File: src/rtl/prog_loader_pkg.sv
// Shared types and widths for the PicoBlaze program loader.
package prog_loader_pkg;

    localparam int unsigned ADDR_W  = 10;
    localparam int unsigned INSTR_W = 18;
    localparam int unsigned BYTE_W  = 8;
    localparam int unsigned WEA_W   = 4;

    localparam logic [BYTE_W-1:0] DEFAULT_HDR_BYTE = 8'hA5;

    typedef enum logic [2:0] {
        IDLE   = 3'd0,
        CNT_HI = 3'd1,
        CNT_LO = 3'd2,
        B0     = 3'd3,
        B1     = 3'd4,
        B2     = 3'd5,
        CHK    = 3'd6
    } state_t;

endpackage

File: src/rtl/prog_loader_if.sv
// UART byte input and program-memory write port of the loader.
interface prog_loader_if;
    import prog_loader_pkg::*;

    logic [BYTE_W-1:0]  rx_data;
    logic               rx_valid;
    logic [ADDR_W-1:0]  address;
    logic [INSTR_W-1:0] instruction;
    logic [WEA_W-1:0]   WEA;
    logic               cpu_reset;
    logic               busy;
    logic               done;
    logic               err;

    modport master (
        input  rx_data, rx_valid,
        output address, instruction, WEA, cpu_reset, busy, done, err
    );

    modport slave (
        output rx_data, rx_valid,
        input  address, instruction, WEA, cpu_reset, busy, done, err
    );

endinterface

File: src/rtl/prog_loader_rx_timeout.sv
// Watchdog: expires after TIMEOUT_CYCLES enabled cycles with no clear.
module rx_timeout #(
    parameter int unsigned TIMEOUT_CYCLES = 1000000
) (
    input  logic clk,
    input  logic reset,
    input  logic clear,
    input  logic enable,
    output logic expired
);

    localparam int unsigned CNT_W = (TIMEOUT_CYCLES > 1) ? $clog2(TIMEOUT_CYCLES) : 1;

    logic [CNT_W-1:0] cnt;

    always_ff @(posedge clk) begin
        if (reset) begin
            cnt <= '0;
        end else if (clear || !enable) begin
            cnt <= '0;
        end else if (!expired) begin
            cnt <= cnt + CNT_W'(1);
        end
    end

    assign expired = enable && !clear && (cnt == CNT_W'(TIMEOUT_CYCLES - 1));

endmodule

File: src/rtl/prog_loader.sv
// Loads a framed program image from UART bytes into PicoBlaze program memory.
module prog_loader
    import prog_loader_pkg::*;
#(
    parameter int unsigned       TIMEOUT_CYCLES = 1000000,
    parameter logic [BYTE_W-1:0] HDR_BYTE       = DEFAULT_HDR_BYTE
) (
    input  logic          clk,
    input  logic          reset,
    prog_loader_if.master bus
);

    state_t              state, state_n;
    logic [ADDR_W-1:0]   count, count_n;
    logic [ADDR_W-1:0]   word_hi, word_hi_n;
    logic [BYTE_W-1:0]   checksum, checksum_n;
    logic [ADDR_W-1:0]   address, address_n;
    logic [INSTR_W-1:0]  instruction, instruction_n;
    logic [WEA_W-1:0]    wea, wea_n;
    logic                cpu_reset, cpu_reset_n;
    logic                busy, busy_n;
    logic                done, done_n;
    logic                err, err_n;
    logic                expired;
    logic [BYTE_W-1:0]   rx;
    logic                rx_valid;

    assign rx       = bus.rx_data;
    assign rx_valid = bus.rx_valid;

    rx_timeout #(
        .TIMEOUT_CYCLES(TIMEOUT_CYCLES)
    ) u_rx_timeout (
        .clk    (clk),
        .reset  (reset),
        .clear  (rx_valid),
        .enable (state != IDLE),
        .expired(expired)
    );

    always_ff @(posedge clk) begin
        if (reset) begin
            state       <= IDLE;
            count       <= '0;
            word_hi     <= '0;
            checksum    <= '0;
            address     <= '0;
            instruction <= '0;
            wea         <= '0;
            cpu_reset   <= 1'b0;
            busy        <= 1'b0;
            done        <= 1'b0;
            err         <= 1'b0;
        end else begin
            state       <= state_n;
            count       <= count_n;
            word_hi     <= word_hi_n;
            checksum    <= checksum_n;
            address     <= address_n;
            instruction <= instruction_n;
            wea         <= wea_n;
            cpu_reset   <= cpu_reset_n;
            busy        <= busy_n;
            done        <= done_n;
            err         <= err_n;
        end
    end

    always_comb begin
        state_n       = state;
        count_n       = count;
        word_hi_n     = word_hi;
        checksum_n    = checksum;
        address_n     = address;
        instruction_n = instruction;
        wea_n         = '0;
        cpu_reset_n   = cpu_reset;
        done_n        = 1'b0;
        err_n         = err;

        // Address advances once the write cycle has been presented to memory.
        if (wea != '0) begin
            address_n = address + ADDR_W'(1);
        end

        unique case (state)
            IDLE: begin
                if (rx_valid && (rx == HDR_BYTE)) begin
                    state_n     = CNT_HI;
                    err_n       = 1'b0;
                    cpu_reset_n = 1'b1;
                    checksum_n  = '0;
                    address_n   = '0;
                end
            end
            CNT_HI: begin
                if (rx_valid) begin
                    checksum_n = checksum ^ rx;
                    if (rx[7:2] != 6'd0) begin
                        err_n   = 1'b1;
                        state_n = IDLE;
                    end else begin
                        count_n[9:8] = rx[1:0];
                        state_n      = CNT_LO;
                    end
                end
            end
            CNT_LO: begin
                if (rx_valid) begin
                    checksum_n   = checksum ^ rx;
                    count_n[7:0] = rx;
                    state_n      = B0;
                end
            end
            B0: begin
                if (rx_valid) begin
                    checksum_n = checksum ^ rx;
                    if (rx[7:2] != 6'd0) begin
                        err_n   = 1'b1;
                        state_n = IDLE;
                    end else begin
                        word_hi_n[9:8] = rx[1:0];
                        state_n        = B1;
                    end
                end
            end
            B1: begin
                if (rx_valid) begin
                    checksum_n     = checksum ^ rx;
                    word_hi_n[7:0] = rx;
                    state_n        = B2;
                end
            end
            B2: begin
                // address equals the current word index here; the last word has index count.
                if (rx_valid) begin
                    checksum_n    = checksum ^ rx;
                    instruction_n = {word_hi, rx};
                    wea_n         = '1;
                    state_n       = (address == count) ? CHK : B0;
                end
            end
            CHK: begin
                if (rx_valid) begin
                    if (rx == checksum) begin
                        done_n      = 1'b1;
                        cpu_reset_n = 1'b0;
                    end else begin
                        err_n = 1'b1;
                    end
                    state_n = IDLE;
                end
            end
            default: state_n = IDLE;
        endcase

        if (expired) begin
            state_n = IDLE;
            err_n   = 1'b1;
        end

        busy_n = (state_n != IDLE);
    end

    assign bus.address     = address;
    assign bus.instruction = instruction;
    assign bus.WEA         = wea;
    assign bus.cpu_reset   = cpu_reset;
    assign bus.busy        = busy;
    assign bus.done        = done;
    assign bus.err         = err;

endmodule

File: src/flat_wrapper.sv
// flat-port wrapper written by rule: the top's interface ports become plain ports
module prog_loader_flat import prog_loader_pkg::*;
#(
    parameter int unsigned       TIMEOUT_CYCLES = 1000000,
    parameter logic [BYTE_W-1:0] HDR_BYTE       = DEFAULT_HDR_BYTE
)
  (clk, reset, bus_rx_data, bus_rx_valid, bus_address, bus_instruction, bus_WEA, bus_cpu_reset, bus_busy, bus_done, bus_err);
  prog_loader_if bus_i ();
  input  logic clk;
  input  logic reset;
  input wire logic [$bits(bus_i.rx_data)-1:0] bus_rx_data;
  input wire logic [$bits(bus_i.rx_valid)-1:0] bus_rx_valid;
  output wire logic [$bits(bus_i.address)-1:0] bus_address;
  output wire logic [$bits(bus_i.instruction)-1:0] bus_instruction;
  output wire logic [$bits(bus_i.WEA)-1:0] bus_WEA;
  output wire logic [$bits(bus_i.cpu_reset)-1:0] bus_cpu_reset;
  output wire logic [$bits(bus_i.busy)-1:0] bus_busy;
  output wire logic [$bits(bus_i.done)-1:0] bus_done;
  output wire logic [$bits(bus_i.err)-1:0] bus_err;
  assign bus_i.rx_data = bus_rx_data;
  assign bus_i.rx_valid = bus_rx_valid;
  assign bus_address = bus_i.address;
  assign bus_instruction = bus_i.instruction;
  assign bus_WEA = bus_i.WEA;
  assign bus_cpu_reset = bus_i.cpu_reset;
  assign bus_busy = bus_i.busy;
  assign bus_done = bus_i.done;
  assign bus_err = bus_i.err;
  prog_loader #(.TIMEOUT_CYCLES(TIMEOUT_CYCLES), .HDR_BYTE(HDR_BYTE)) u_core (.clk(clk), .reset(reset), .bus(bus_i));
endmodule
File: config.mk
export PLATFORM = ihp-sg13g2
export DESIGN_NAME = prog_loader_flat
export DESIGN_NICKNAME = d
export VERILOG_FILES = /design/src/rtl/prog_loader_pkg.sv /design/src/rtl/prog_loader_if.sv /design/src/rtl/prog_loader_rx_timeout.sv /design/src/rtl/prog_loader.sv /design/src/flat_wrapper.sv
export SDC_FILE = /design/constraint.sdc
export NUM_CORES = 1
export LEC_CHECK = 0
export BUFFER_PORTS_ARGS = -buffer_cell sg13g2_buf_2
export CORE_ASPECT_RATIO = 0.5
export CORE_MARGIN = 20
export CORE_UTILIZATION = 55
export DETAILED_ROUTE_END_ITERATION = 10
export PLACE_DENSITY = 0.84
export SYNTH_ARGS = -nofsm -noshare
export SYNTH_HDL_FRONTEND = slang
export SYNTH_HIERARCHICAL = 1
export SYNTH_SLANG_ARGS = --single-unit
File: constraint.sdc
create_clock -name clk -period 1.85 [get_ports clk]
set_input_delay 0.0925 -clock clk [delete_from_list [all_inputs] [get_ports clk]]
set_output_delay 0.0925 -clock clk [all_outputs]
set_load 0.01 [all_outputs]
# After elaboration in Yosys (flattened, before gate mapping)
# Index checks and enable logic that the tools add are counted.
word_totals:
  out_inout_bits: 36
  ff_bits: 87
  elab_cells: 98
classes:
  eq_ne: 19
  bitwise: 5
  mux: 31
  n_addsub: 2
  reduce_logical: 27
ops:
  columns: ["operator", "n"]
  rows:
  - ["$mux W10", 3]
  - ["$mux W3", 10]
  - ["$pmux W3 S7", 1]
  - ["$add A20 B1 Y20 const B", 1]
  - ["$eq A20 B20 Y1 const B", 1]
  - ["$mux W8", 2]
  - ["$pmux W8 S2", 1]
  - ["$add A10 B1 Y10 const B", 1]
  - ["$eq A10 B10 Y1", 1]
  - ["$mux W1", 10]
  - ["$eq A3 B3 Y1 const B", 3]
  - ["$reduce_and A3 Y1", 3]
  - ["$eq A8 B8 Y1", 1]
  - ["$eq A8 B8 Y1 const B", 1]
  - ["$reduce_bool A4 Y1", 2]
  - ["$xor A8 B8 Y8", 1]
  - ["$eq A3 B2 Y1 const B", 2]
  - ["$ne A2 B1 Y1 const B", 3]
  - ["$ne A3 B1 Y1 const B", 2]
  - ["$ne A3 B3 Y1 const B", 2]
  - ["$reduce_and A2 Y1", 3]
  - ["$reduce_and A6 Y1", 1]
  - ["$reduce_bool A3 Y1", 2]
  - ["$reduce_bool A6 Y1", 1]
  - ["17 further kinds", 26]

# Logic depth before layout (Yosys ltp)
# Gate-level depths: netlist of run 1.
depth:
  word_depth: 6
  ltp_mapped: 10
  mapped_depth_nobuf: 9

# Modules after synthesis
# Netlist of run 1, hierarchy kept.
modules_own_cells:
  columns: ["mod", "cells_each", "seq_area_each_um2", "n_inst", "area_per_inst_um2"]
  rows:
  - ["prog_loader", 353, 3135.3, 1, 5873.1]
  - ["rx_timeout", 118, 979.8, 1, 1955.9]

# Worst setup path after synthesis of run 1
# Ideal clock, no wire load.
synth_timing:
  path_type: "flip-flop to flip-flop"
  from: "register u_core.u_rx_timeout.cnt[2]"
  to: "register u_core.busy, in the netlist u_core/bus.busy"
  n_path_buf: 0
  slack_ps: 546
  required_time_ps: 1731
  period_less_slack_ps: 1304
  t_arrival_ps: 1185
  path_stages_with_launch: 9
  cell_sequence: "dfrbpq_1 -> nand4_1 -> or2_1 -> nor3_1 -> or2_1 -> a21oi_1 -> nand2_1 -> a221oi_1 -> a21o_1"
synth_between:
  elab_chain_cells: 4
synth_lines:
  columns: ["element", "line", "source"]
  rows:
  - ["from (decl)", "prog_loader_rx_timeout.sv:14", "logic [CNT_W-1:0] cnt;"]
  - ["from (signal assigned)", "prog_loader_rx_timeout.sv:22", "cnt <= cnt + CNT_W'(1);"]
  - ["$eq A20 B20 Y1", "prog_loader_rx_timeout.sv:26", "assign expired = enable && !clear && (cnt == CNT_W'(TIMEOUT_CYCLES - 1));"]
  - ["$logic_and A1 B1 Y1", "prog_loader_rx_timeout.sv:26", null]
  - ["via u_core.expired", "prog_loader.sv:24", "logic expired;"]
  - ["$mux W3", "prog_loader.sv:157", "if (expired) begin"]
  - ["$reduce_bool A3 Y1", "prog_loader.sv:162", "busy_n = (state_n != IDLE);"]
  - ["to (signal assigned)", "prog_loader.sv:63", "busy <= busy_n;"]
  - ["to (decl)", "prog_loader.sv:21", "logic busy, busy_n;"]
# The timed path passes the listed nets, and every way through them passes these cells.
# A chain may end at the register's enable or synchronous reset.

# Worst setup path after layout of run 1
# Ends and elaborated chain as after synthesis.

==> run summary, run 1 <==
For this run, the post-layout net count is 626. The post-synthesis share of cell area spent on xor and xnor gates is 0.0667. The minimum hold slack is 0.0397 ns. The tools report the number of DRC markers after the initial detailed-route iteration as 220.

The number of input and output port buffers inserted is 46, and the switching power is 649 uW. TritonCTS built the clock tree. The number of post-CTS setup repair buffers was 0; the proportion of power drawn by flip-flops and latches was 0.554. The routability congestion estimate from global placement is 0.465, and the final sum of negative setup slack is 0 ns.

Dividing the detail-routed wire length by the instance count gives 23.4 um. The data arrival time of the critical path came out at 1.61 ns. The clock share of power was 0.428; the post-route clock skew was 0.00927 ns. The post-synthesis simple-gate area fraction works out to 0.254. The share of cell area taken by muxes after synthesis works out to 0.00927. The final reports fail on max-fanout violations. CTS placed an instance of buf_8 at the clock tree root. For the remaining global-route overflow, the log shows 0. Averaged over all synthesized cells, the footprint is 16.6 sq um.

The run gives 1 as the number of max-fanout violations in the final report. The count of maximum capacitance violations is 0, and the antenna violation net count after detailed routing is 0. The run gives 17 as the number of buffers added by the clock tree synthesis step. Worst hold path class: in2reg. The clock reaches the later pin of the worst-skew pair after 0.30 ns. The Yosys step of the flow raised 5 warnings. Walking the worst path, the cells encountered are nand4_1 -> buf_1 -> or2_1 -> nor3_1 -> or2_1 -> a21oi_1 -> nand2_1 -> a221oi_1 -> a21o_1. The total power of the final layout is 4440 uW, and the compound-gate portion of the synthesized area is 0.104. The initial antenna violation count is 0, and the endpoint required time on the critical path is 2.03 ns. Highest metal layer with signal wires: Metal4. For this run, the slowest stage of the critical path takes 0.21 ns.

The upper clock frequency limit was 699 MHz. By startpoint and endpoint, the worst setup path is classified as reg2reg. The final design area excluding fillers was 9570 sq um; the final count of hold timing violations was 0. The synthesized design contains 84 register bits. The via count of the first global-routing pass was 3720; the number of levels in the clock H-tree was 4. Among the stages of the critical path, the cell type that occurs most often is or2_1.

In this run the power density over the cells is 464 nW/um^2. The horizontal extent of the die came out at 209 um. The largest individual stage delay along the critical path comes from the cell dfrbpq_1. Compared with the post-synthesis result, the final layout area differs by 22.2%.

The run finished, with violations left. For this run, the leading register cell type out of synthesis is dfrbpq_1. For the number of different library cells in the post-synthesis netlist, the log shows 34. The placed instances occupy a cell area of 8750 sq um. The tools report the total internal power as 3790 uW.

Along the worst path, the maximum fanout reaches 7. The starting density of the core is 0.585, and the wire length on Metal2 is 7500 um. The count of final max-slew check failures is 0, and the total core area is 13400 sq um. The routed design could run at a clock period as short as 1.43 ns. The switching share of power works out to 0.146. The cell type group with the largest total delay on the critical path was simple AND/OR/NAND/NOR gates. The logs give 0.526 for the sequential cell area fraction in the yosys report and 3662 for the via total after detailed routing. In this run, post-CTS hold repair placed 0 buffers.

The floorplan has 21 rows. In this run, post-CTS repair resized a total of 0 instances. The die covers 26000 sq um.

The DRC violations left came out at 0. Detailed placement ended at an HPWL of 10400 um. The floorplan step set the die height to 124 um. At the pin with the least slew margin, the transition time is 0.401 ns.

STA classifies the critical path startpoint as a flip-flop. For the total of endpoints with negative setup slack in the final report, the log shows 0. Count of fill cells added during filler insertion: 606. The share of final-layout standard cells stronger than drive strength 1 is 0.115, and the buffer depth of the longest clock path is 2. Wire segments on Metal3 add up to 6240 um in the final route. The post-route clock period utilization is 0.773, and the number of cells produced by synthesis is 471.

Diode insertion count for antenna repair: 0. The worst setup path is captured at a flip-flop. The cell area after synthesis is 7830 sq um, and the cell leakage power is 0.293 uW. Clock sink count: 84. The total global routing track utilization was 0.0770; the wire length reported by the detailed router was 14600 um.

47 I/O pins were placed. The max-slew headroom at the worst pin was 0.840. The clock transition at the registers of the reported paths came out at 0.03 ns.

Setup repair after global routing left no endpoint under its margin. The pre-antenna-repair detailed-routing pass consisted of 5 iterations. Detailed routing placed a total of 881 um of wire on Metal4.

The number of tap cells inserted was 0; the detail-routed via count per cell was 5.86. VDD sags by at most 5.40 mV. The number of buffer and inverter instances along the worst setup path is 1. After synthesis, the largest family of logic cells by area is simple AND/OR/NAND/NOR gates. The fraction of power consumed by combinational cells was 0.017; the pin count of the biggest net entering global routing was 17.

The first global-routing pass estimated 23200 um of wire.
-- state kept, by name (all words and copies together) (netlist names) --
| register | count |
|---|---|
| u_core/bus.WEA | 1 |
| u_core/bus.address | 10 |
| u_core/bus.busy | 1 |
| u_core/bus.cpu_reset | 1 |
| u_core/bus.done | 1 |
| u_core/bus.err | 1 |
| u_core/bus.instruction | 18 |
| u_core/checksum | 8 |
| u_core/count | 10 |
| u_core/state | 3 |
| u_core/u_rx_timeout/cnt | 20 |
| u_core/word_hi | 10 |
-- worst paths after layout --
check / cells past startpoint / from / slack (ns) / to
worst max register to register: 9 / u_core/u_rx_timeout/cnt[2] / 0.42 / u_core/bus.busy
worst min-delay path: 3 / bus_rx_data[7] / 0.04 / u_core/word_hi[7]
worst min register to register: 2 / u_core/word_hi[1] / 0.29 / u_core/bus.instruction[9]
worst max-delay path: 9 / u_core/u_rx_timeout/cnt[2] / 0.42 / u_core/bus.busy
-- logic make-up after synthesis --
logic type / after synthesis
other: 2
and+or+nand+nor: 223
xor gates and xnor gates: 36
muxes: 4
buffers and inverters: 34
AOI/OAI and AO/OA: 88
DFF: 84
-- per-layer routing --
| metal | up-vias | global-route usage |
|---|---|---|
| Metal3 | 144 | 0.119 |
| Metal2 | 1638 | 0.193 |
| Metal1 | 1880 | - |
| Metal4 | 0 | 0.00323 |
| Metal5 | - | 0 |
-- power groups by stage --
stage	logic [uW]	clock network [uW]	registers, uW
3_3_place_gp	71.9	0	2480
6_report	77.6	1900	2460
2_1_floorplan	42.9	0	2480
5_1_grt	87.2	2000	2460
3_5_place_dp	73.0	0	2480
4_1_cts	73.3	1930	2460
-- layout by cell type, fill, tap and decap left out, drive strengths merged --
cell type,netlist,layout
a21o,2,2
a21oi,62,62
a221oi,1,1
a22oi,2,2
and2,12,12
and3,3,3
and4,5,5
buf,25,85
dfrbpq,84,84
inv,9,21
mux2,4,4
nand2,90,90
nand2b,3,3
nand3,18,18
nand3b,3,3
nand4,17,17
nor2,26,26
nor2b,10,10
nor3,9,9
nor4,5,5
o21ai,21,21
or2,13,13
or3,9,9
tiehi,2,84
xnor2,25,25
xor2,11,11
-- per-stage QoR --
step | worst slack, ns | cells | util
global placement | 0.520 | 596 | 0.654
global route | 0.238 | 625 | 0.715
detailed placement | 0.449 | 596 | 0.654
CTS | 0.437 | 625 | 0.715
finish | 0.420 | 625 | 0.715
floorplan | 0.546 | 553 | -
-- synth_stat cells (3+ instances only) --
| library cell | number | area (sq um) |
|---|---|---|
| nor2_1 | 25 | 181 |
| nand3_1 | 18 | 163 |
| or2_1 | 13 | 118 |
| nor3_1 | 6 | 54.4 |
| xor2_1 | 11 | 160 |
| inv_1 | 9 | 49.0 |
| buf_2 | 3 | 27.2 |
| or3_1 | 9 | 114 |
| dfrbpq_1 | 84 | 4120 |
| xnor2_1 | 25 | 363 |
| nand3b_1 | 3 | 38.1 |
| and3_1 | 3 | 38.1 |
| nor2b_1 | 8 | 72.6 |
| nor4_1 | 3 | 32.7 |
| nor3_2 | 3 | 49.0 |
| nand2b_1 | 3 | 27.2 |
| o21ai_1 | 21 | 191 |
| buf_4 | 4 | 58.1 |
| nand2_1 | 89 | 646 |
| and2_1 | 12 | 109 |
| mux2_1 | 4 | 72.6 |
| buf_1 | 16 | 116 |
| a21oi_1 | 62 | 562 |
| and4_1 | 5 | 72.6 |
| nand4_1 | 17 | 185 |
-- worst reg2reg max path, delay by kind of cell, from the launching register on --
kind / cells / stage delay (ns)
buf+inv: 1 / 0.16
simple gates: 5 / 0.70
flops: 1 / 0.21
compound gates: 3 / 0.24
-- area by class of cell --
class / instances / area (sq um) / area share
Sequential cell: 84 / 4120 / 0.430
Multi-Input combinational cell: 351 / 3400 / 0.356
Clock buffer: 17 / 749 / 0.0783
Tie cell: 84 / 610 / 0.0637
Timing Repair Buffer: 68 / 577 / 0.0603
Clock inverter: 12 / 65.3 / 0.00683
Inverter: 9 / 49.0 / 0.00512
No activity file was read; power rests on OpenSTA's default activity.
==> inputs of run 2 (changes only) <==
clock period = 1.4 ns   (was 1.85 ns; I/O delays follow)
==> run 2 against run 1 <==
The flow still finishes with violations (max-fanout violations). Cell count up 1.1%. Non-clock buffer count grew 7. Utilization rose by 0.53 points. Global-route usage decreased by 0.18 points. Setup slack worse by 0.31 ns. Clock skew shrank 0.0047 ns. Routed wire length fell by 2.8%.
==> run summary, run 2 (synthesis results as in run 1) <==
The die outline area is 26000 sq um (unchanged). The minimum hold slack is 0.0209 ns (-0.0188 ns), and the proportion of power drawn by flip-flops and latches is 0.555 (about the same). Final net count: 633 (+1.1%). The flow ran to the end, but the final reports show violations.

The number of input and output port buffers inserted came out at 46 (unchanged). The total global routing track utilization came out at 0.0752 (-0.00182). For the number of buffers added by the clock tree synthesis step, the log shows 17 (unchanged). The tools report the number of I/O pins as 47 (unchanged). The max-slew headroom at the worst pin is 0.857 (+0.0174), and the per-cell routed wire length is 22.5 um (-3.9%). The run gives 21 (unchanged) as the row count. u_core/u_rx_timeout/cnt holds more flip-flops than any other register.

The run gives 17 (unchanged) as the pin count of the biggest net entering global routing. The wire length of the first global-routing pass was 22600 um (-2.8%); the maximum fanout along the worst path was 8 (+1). Placement-stage worst setup slack: 0.130 ns (-0.319 ns).

The worst path setup slack after routing was 0.107 ns (-0.313 ns); the total of endpoints with negative setup slack in the final report was 0 (unchanged). The initial antenna violation count was 0 (unchanged). The tools report the half-perimeter wire length after placement as 10500 um (+1.4%). Clock transition at the registers of the reported paths: 0.03 ns (about the same). For the via count of the first global-routing pass, the log shows 3638 (-2.2%). The cell leakage power is 0.290 uW (-1.1%). The checks that failed: max-fanout violations.

Flip-flop count of the largest register, all copies and words added: 20 (unchanged). The tools report the number of tap cells inserted as 0 (unchanged). The tools report the buffer depth of the longest clock path as 2 (unchanged). For the clock share of power, the log shows 0.428 (about the same). The largest registers in the layout are u_core/u_rx_timeout/cnt x20, u_core/bus.instruction x18. The fraction of power consumed by combinational cells is 0.018 (about the same). Leaving out fill and tap cells, the most frequent cell in the layout is nand2_1. The post-route clock skew is 0.00455 ns (-0.00472 ns). Detail-routed via count per cell: 5.78 (-1.3%). The worst hold path class was in2reg. The tools report the DRC violations left as 0 (unchanged). For the starting density of the core, the log shows 0.585 (unchanged). The growth of design area from synthesis to finish is 23.1%. The kind of critical path was reg2reg. The worst setup path is captured at a flip-flop.

The floorplan die height came out at 124 um (unchanged). The count of final max-slew check failures was 0 (unchanged). TritonCTS built the clock tree. The transition time at the pin with the least slew margin is 0.358 ns (-0.0436 ns), and the first-pass iteration count of the detailed router is 4 (-1).

For the final sum of negative setup slack, the log shows 0 ns (unchanged). The tree is rooted in a buf_8. The run gives 0.721 (+0.00529) as the final core utilization.

For the via total after detailed routing, the log shows 3656 (-0.16%). The logs give 0.29 ns (about the same) for the worst-skew pair later-pin latency and 6.82 mV (+26%) for the maximum resistive drop on vdd. The count of maximum capacitance violations came out at 0 (unchanged). For the number of levels in the clock H-tree, the log shows 4 (unchanged). For the final count of hold timing violations, the log shows 0 (unchanged). The switching power is 849 uW (+31%). The combined area of the multi-input logic cells came out at 3420 sq um (+0.53%). The minimum period implied by the final worst setup slack was 1.29 ns (-0.137 ns); the area taken by flip-flops and latches was 4120 sq um (unchanged).

Data arrival time of the critical path: 1.46 ns (-0.15 ns). The post-route clock period utilization is 0.923 (+0.150). Endpoint required time on the critical path: 1.57 ns (-0.46 ns). For the number of DRC markers after the initial detailed-route iteration, the log shows 295 (+34%). The horizontal extent of the die is 209 um (unchanged), and the count of fill cells added during filler insertion is 589 (-2.8%). The run gives 0.465 (+0.11%) as the routability congestion estimate from global placement. Setup repair after global routing left no endpoint under its margin.

Total power of the final layout: 5860 uW (+32%). The upper clock frequency limit is 774 MHz (+11%), and the antenna violation net count after detailed routing is 0 (unchanged). The logs give 13400 sq um (unchanged) for the total core area and 0 (unchanged) for the diode insertion count for antenna repair.

The worst setup path is launched from a flip-flop. The areal power density over the cells came out at 608 nW/um^2 (+31%). The clock sink count came out at 84 (unchanged). Number of max-fanout violations in the final report: 1 (unchanged). Leaving out fill and tap cells, the most frequent cells in the layout are 89 x nand2_1, 84 x dfrbpq_1, 84 x tiehi. The wire length reported by the detailed router was 14200 um (-2.8%); the switching share of power was 0.145 (-0.00137). The share of final-layout standard cells stronger than drive strength 1 was 0.119 (+0.00347); the remaining global-route overflow was 0 (unchanged). For the total internal power, the log shows 5010 uW (+32%).
run 2: layer usage:
| metal | wire, um | GRT usage | share of wire | vias to the layer above |
|---|---|---|---|---|
| Metal1 | - | - | - | 1890 |
| Metal2 | 7620 | 0.187 | 0.54 | 1637 |
| Metal3 | 6050 | 0.120 | 0.43 | 127 |
| Metal4 | 537 | 0.000340 | 0.038 | 2 |
| Metal5 | 6 | 0 | 0.00042 | - |
run 2: timing repair:
item | in CTS | in global routing
endpoints found under the setup margin | 0 | 1
setup buffers | 0 | 0
resized for setup | 0 | 2
hold buffers | 0 | 0
run 2: final cells by class:
| cell class | count | area share |
|---|---|---|
| Sequential cell | 84 | 0.427 |
| Multi-Input combinational cell | 351 | 0.355 |
| Clock buffer | 17 | 0.0777 |
| Timing Repair Buffer | 75 | 0.0653 |
| Tie cell | 84 | 0.0633 |
| Clock inverter | 12 | 0.00678 |
| Inverter | 9 | 0.00508 |
run 2: critical path, stage by stage (launching register included):
cell and delay (ns):
dfrbpq_1 0.18, buf_1 0.16, inv_1 0.13, nand2_1 0.15, or2_1 0.14, buf_1 0.17, nand3_1 0.14, a21oi_1 0.09
run 2: path summary, 6_finish.rpt:
check | startpoint | to | slack, ns | depth (start not counted)
setup / recovery | u_core/state[0] | u_core/checksum[7] | 0.11 | 7
hold / removal | bus_rx_data[5] | u_core/bus.instruction[5] | 0.02 | 3
setup reg to reg | u_core/state[0] | u_core/checksum[7] | 0.11 | 7
hold reg to reg | u_core/word_hi[0] | u_core/bus.instruction[8] | 0.29 | 2
run 2: per-stage QoR:
stage | std cells | area (sq um)
after floorplan | 553 | 8420
after global placement | 603 | 8810
after detailed placement | 603 | 8810
after CTS | 632 | 9620
after global routing | 632 | 9640
final | 632 | 9640
run 2: power groups by stage:
stage / sequential, uW / combinational (uW) / clock, uW
after floorplan: 3280 / 56.6 / 0
after global placement: 3280 / 95.2 / 0
after detailed placement: 3280 / 96.2 / 0
after CTS: 3250 / 96.9 / 2530
after global routing: 3250 / 115 / 2640
final: 3250 / 103 / 2500
==> inputs of run 3 (changes only) <==
CORE_UTILIZATION = 53   (was 55)
PLACE_DENSITY = 0.85   (was 0.84)
clock period = 1.05 ns   (was 1.4 ns; I/O delays follow)
==> run 3 against run 2 <==
Register-to-register slack got worse by 0.21 ns. Cell count is 18% higher. Count of clock-buffer cells in the layout is 3 higher. Combinational power grew 71%. The flow finishes with violations (max-fanout violations, negative setup slack). Fmax increased by 12%. Clock skew rose by 0.0072 ns. Die area up 2.8%. Critical endpoint is now u_core/bus.busy. Critical path type unchanged. Routed wire length up 32%.
==> run summary, run 3 (synthesis results as in run 1) <==
Ranked by flip-flop count, first place goes to u_core/u_rx_timeout/cnt. The count of maximum capacitance violations was 0 (unchanged); the worst reg-to-reg setup slack was -0.11 ns (-0.21 ns). The flip-flop count of the largest register, all copies and words added was 20 (unchanged); the first-pass iteration count of the detailed router was 5 (+1). On the critical path, the stage with the largest delay is an instance of dfrbpq_2. The final design area excluding fillers was 11000 sq um (+14%); the final count of hold timing violations was 0 (unchanged).

TritonCTS built the clock tree. The run gives 17 (unchanged) as the pin count of the biggest net entering global routing. The via count of the first global-routing pass is 4078 (+12%), and the highest cell delay on the worst timing path is 0.19 ns (about the same).

The number of I/O pins is 47 (unchanged). The wire length of the first global-routing pass is 26000 um (+15%). Areal power density over the cells: 720 nW/um^2 (+19%).

The startpoint identified for the worst register-to-register timing path is u_core/state[0]. The run gives 0 (unchanged) as the DRC violations left. Walking the worst path, the cells encountered are or3_1 -> nor2b_2 -> nand3_1 -> nor3_2 -> or2_1 -> a21oi_2 -> nand2_2 -> a221oi_1 -> a21o_1. The checks that failed: max-fanout violations, negative setup slack.

The number of DRC markers after the initial detailed-route iteration is 390 (+32%), and the via total after detailed routing is 4331 (+18%). The count of cells along the worst register-to-register path works out to 9 (+2). The logs give 18700 um (+32%) for the wire length reported by the detailed router and 0.294 uW (+1.6%) for the cell leakage power. In the final layout, the registers with the most flip-flops are u_core/u_rx_timeout/cnt x20, u_core/bus.instruction x18. The antenna violation net count after detailed routing came out at 0 (unchanged). For the total global routing track utilization, the log shows 0.0846 (+0.00941). In this run the most critical hold path is launched from bus_rx_data[7]. The count of final max-slew check failures was 0 (unchanged); the post-route clock skew was 0.0117 ns (+0.00720 ns). The floorplan die height was 126 um (+1.3%).

The tools report the row count as 22 (+4.8%). Horizontal extent of the die: 212 um (+1.5%). Number of buffers added by the clock tree synthesis step: 17 (unchanged).

The run finished, with violations left. For the final standard cell count with taps included and fillers excluded, the log shows 747 (+18%). The data arrival time of the critical path is 1.33 ns (-0.13 ns), and the clock sink count is 84 (unchanged). The routability congestion estimate from global placement is 0.488 (+4.9%). The worst flop-to-flop path endpoint is u_core/bus.busy. The half-perimeter wire length after placement was 11700 um (+11%). The growth of design area from synthesis to finish was 40.9%. The transition time at the pin with the least slew margin came out at 0.192 ns (-0.165 ns). Commonest non-fill, non-tap cell in the layout: buf_1. The maximum resistive drop on vdd is 10.3 mV (+51%).

The per-cell routed wire length works out to 25.0 um (+11%). Setup repair after global routing could not meet its margin everywhere. The count of fill cells added during filler insertion was 524 (-11%); the upper clock frequency limit was 865 MHz (+12%). STA classifies the critical path startpoint as a flip-flop. The maximum fanout along the worst path works out to 2 (-6). The number of input and output port buffers inserted works out to 46 (unchanged). The tools report the total power of the final layout as 7950 uW (+36%). The path with the worst hold slack has its endpoint at u_core/count[7].

The post-route clock period utilization is 1.10 (+0.178). Placement-stage worst setup slack: -0.0852 ns (-0.215 ns). For the worst path setup slack after routing, the log shows -0.106 ns (-0.214 ns). The root buffer cell chosen for the clock tree is buf_8. The run gives 0 (unchanged) as the number of tap cells inserted. The clock transition at the registers of the reported paths was 0.03 ns (about the same).

The worst hold path belongs to the class in2reg. The minimum period implied by the final worst setup slack came out at 1.16 ns (-0.136 ns). For the initial antenna violation count, the log shows 0 (unchanged). The setup path with the least slack is of type reg2reg. For the post-place instance area, the log shows 9580 sq um (+8.8%). Die outline area: 26700 sq um (+2.8%). The run gives 45 (+45) as the total of endpoints with negative setup slack in the final report. The diode insertion count for antenna repair came out at 0 (unchanged). The placed instance count came out at 688 (+14%).

For the starting density of the core, the log shows 0.549 (-0.0360). Worst-skew pair later-pin latency: 0.30 ns (about the same). The number of cells on the worst hold path is 4 (+1), and the remaining global-route overflow is 0 (unchanged). The minimum hold slack was 0.0516 ns (+0.0308 ns); the number of levels in the clock H-tree was 4 (unchanged). The final net count is 745 (+18%). The detail-routed via count per cell is 5.80 (+0.23%), and the number of max-fanout violations in the final report is 1 (unchanged). Buffer depth of the longest clock path: 2 (unchanged). The max-slew headroom at the worst pin is 0.923 (+0.0659). The tools report the endpoint required time on the critical path as 1.23 ns (-0.34 ns). For the total core area, the log shows 14300 sq um (+6.6%). In the layout the commonest cells are 96 x buf_1, 84 x tiehi, 83 x nand2_1. The share of final-layout standard cells stronger than drive strength 1 works out to 0.238 (+0.120). The tools report the capturing element type of the critical path as a flip-flop.
[run 3: cell types whose count changed in the layout (fill, tap and decap cells not counted), moves of 6 or more]
cell | previous run | this run
dfrbpq_1 | 84 | 66
a21oi_1 | 62 | 50
nor2_1 | 25 | 16
buf_4 | 0 | 7
a21oi_2 | 0 | 12
nand2_2 | 1 | 7
dfrbpq_2 | 0 | 18
nand2_1 | 89 | 83
nor2_2 | 1 | 10
buf_8 | 1 | 17
buf_1 | 28 | 96
buf_2 | 47 | 70
[run 3: per-stage QoR]
step                setup TNS, ns   util
floorplan                  -0.312      -
finish                      -1.73  0.774
global route                -4.88  0.774
global placement           -0.125  0.672
detailed placement          -1.19  0.672
CTS                        -0.467  0.748
[run 3: area by class of cell]
type	instances	area [sq um]	share of cell area
clock buffers	20	771	0.0699
inverters	9	50.8	0.00460
clock inverters	12	65.3	0.00592
repair buffers	187	1810	0.164
multi-input cells	351	3580	0.325
tie cells	84	610	0.0553
flip-flops and latches	84	4150	0.376
[run 3: worst max path at each step]
stage / startpoint / to / slack (ns) / cells after the start
3_3_place_gp: u_core/count[3] / u_core/bus.busy / -0.02 / 6
5_1_grt: u_core/state[2] / u_core/bus.err / -0.16 / 8
4_1_cts: u_core/state[2] / u_core/bus.busy / -0.07 / 9
6_report: u_core/state[0] / u_core/bus.busy / -0.11 / 9
2_1_floorplan: u_core/u_rx_timeout/cnt[0] / u_core/bus.busy / -0.16 / 8
3_5_place_dp: u_core/state[1] / u_core/bus.busy / -0.09 / 9
[run 3: worst max-delay path: cells and delay by family (launching register included)]
| kind | cells | cell delay, ns |
|---|---|---|
| AO/OA/AOI/OAI | 3 | 0.31 |
| flip-flops | 1 | 0.19 |
| AND/OR/NAND/NOR | 6 | 0.55 |
[run 3: per-layer routing]
layer / track usage / up-vias / wire length [um]
Metal4: 0.00307 / 0 / 1310
Metal2: 0.224 / 1983 / 10200
Metal3: 0.125 / 216 / 7150
Metal5: 0 / - / 0
Metal1: - / 2132 / -
[run 3: repair_timing]
item | 4_1_cts | 5_1_grt
resized for setup | 27 | 70
hold endpoints to repair | 1 | 0
gates cloned | 0 | 0
hold buffers | 1 | 0
pin swaps | 17 | 51
endpoints found under the setup margin | 68 | 76
setup buffers | 14 | 15
[run 3: where the power goes]
| part | internal (uW) | total, uW | switching [uW] |
|---|---|---|---|
| sequential | 4330 | 4340 | 0.338 |
| clock | 2350 | 3440 | 1090 |
| combinational | 51.9 | 176 | 124 |
| total | 6730 | 7950 | 1220 |
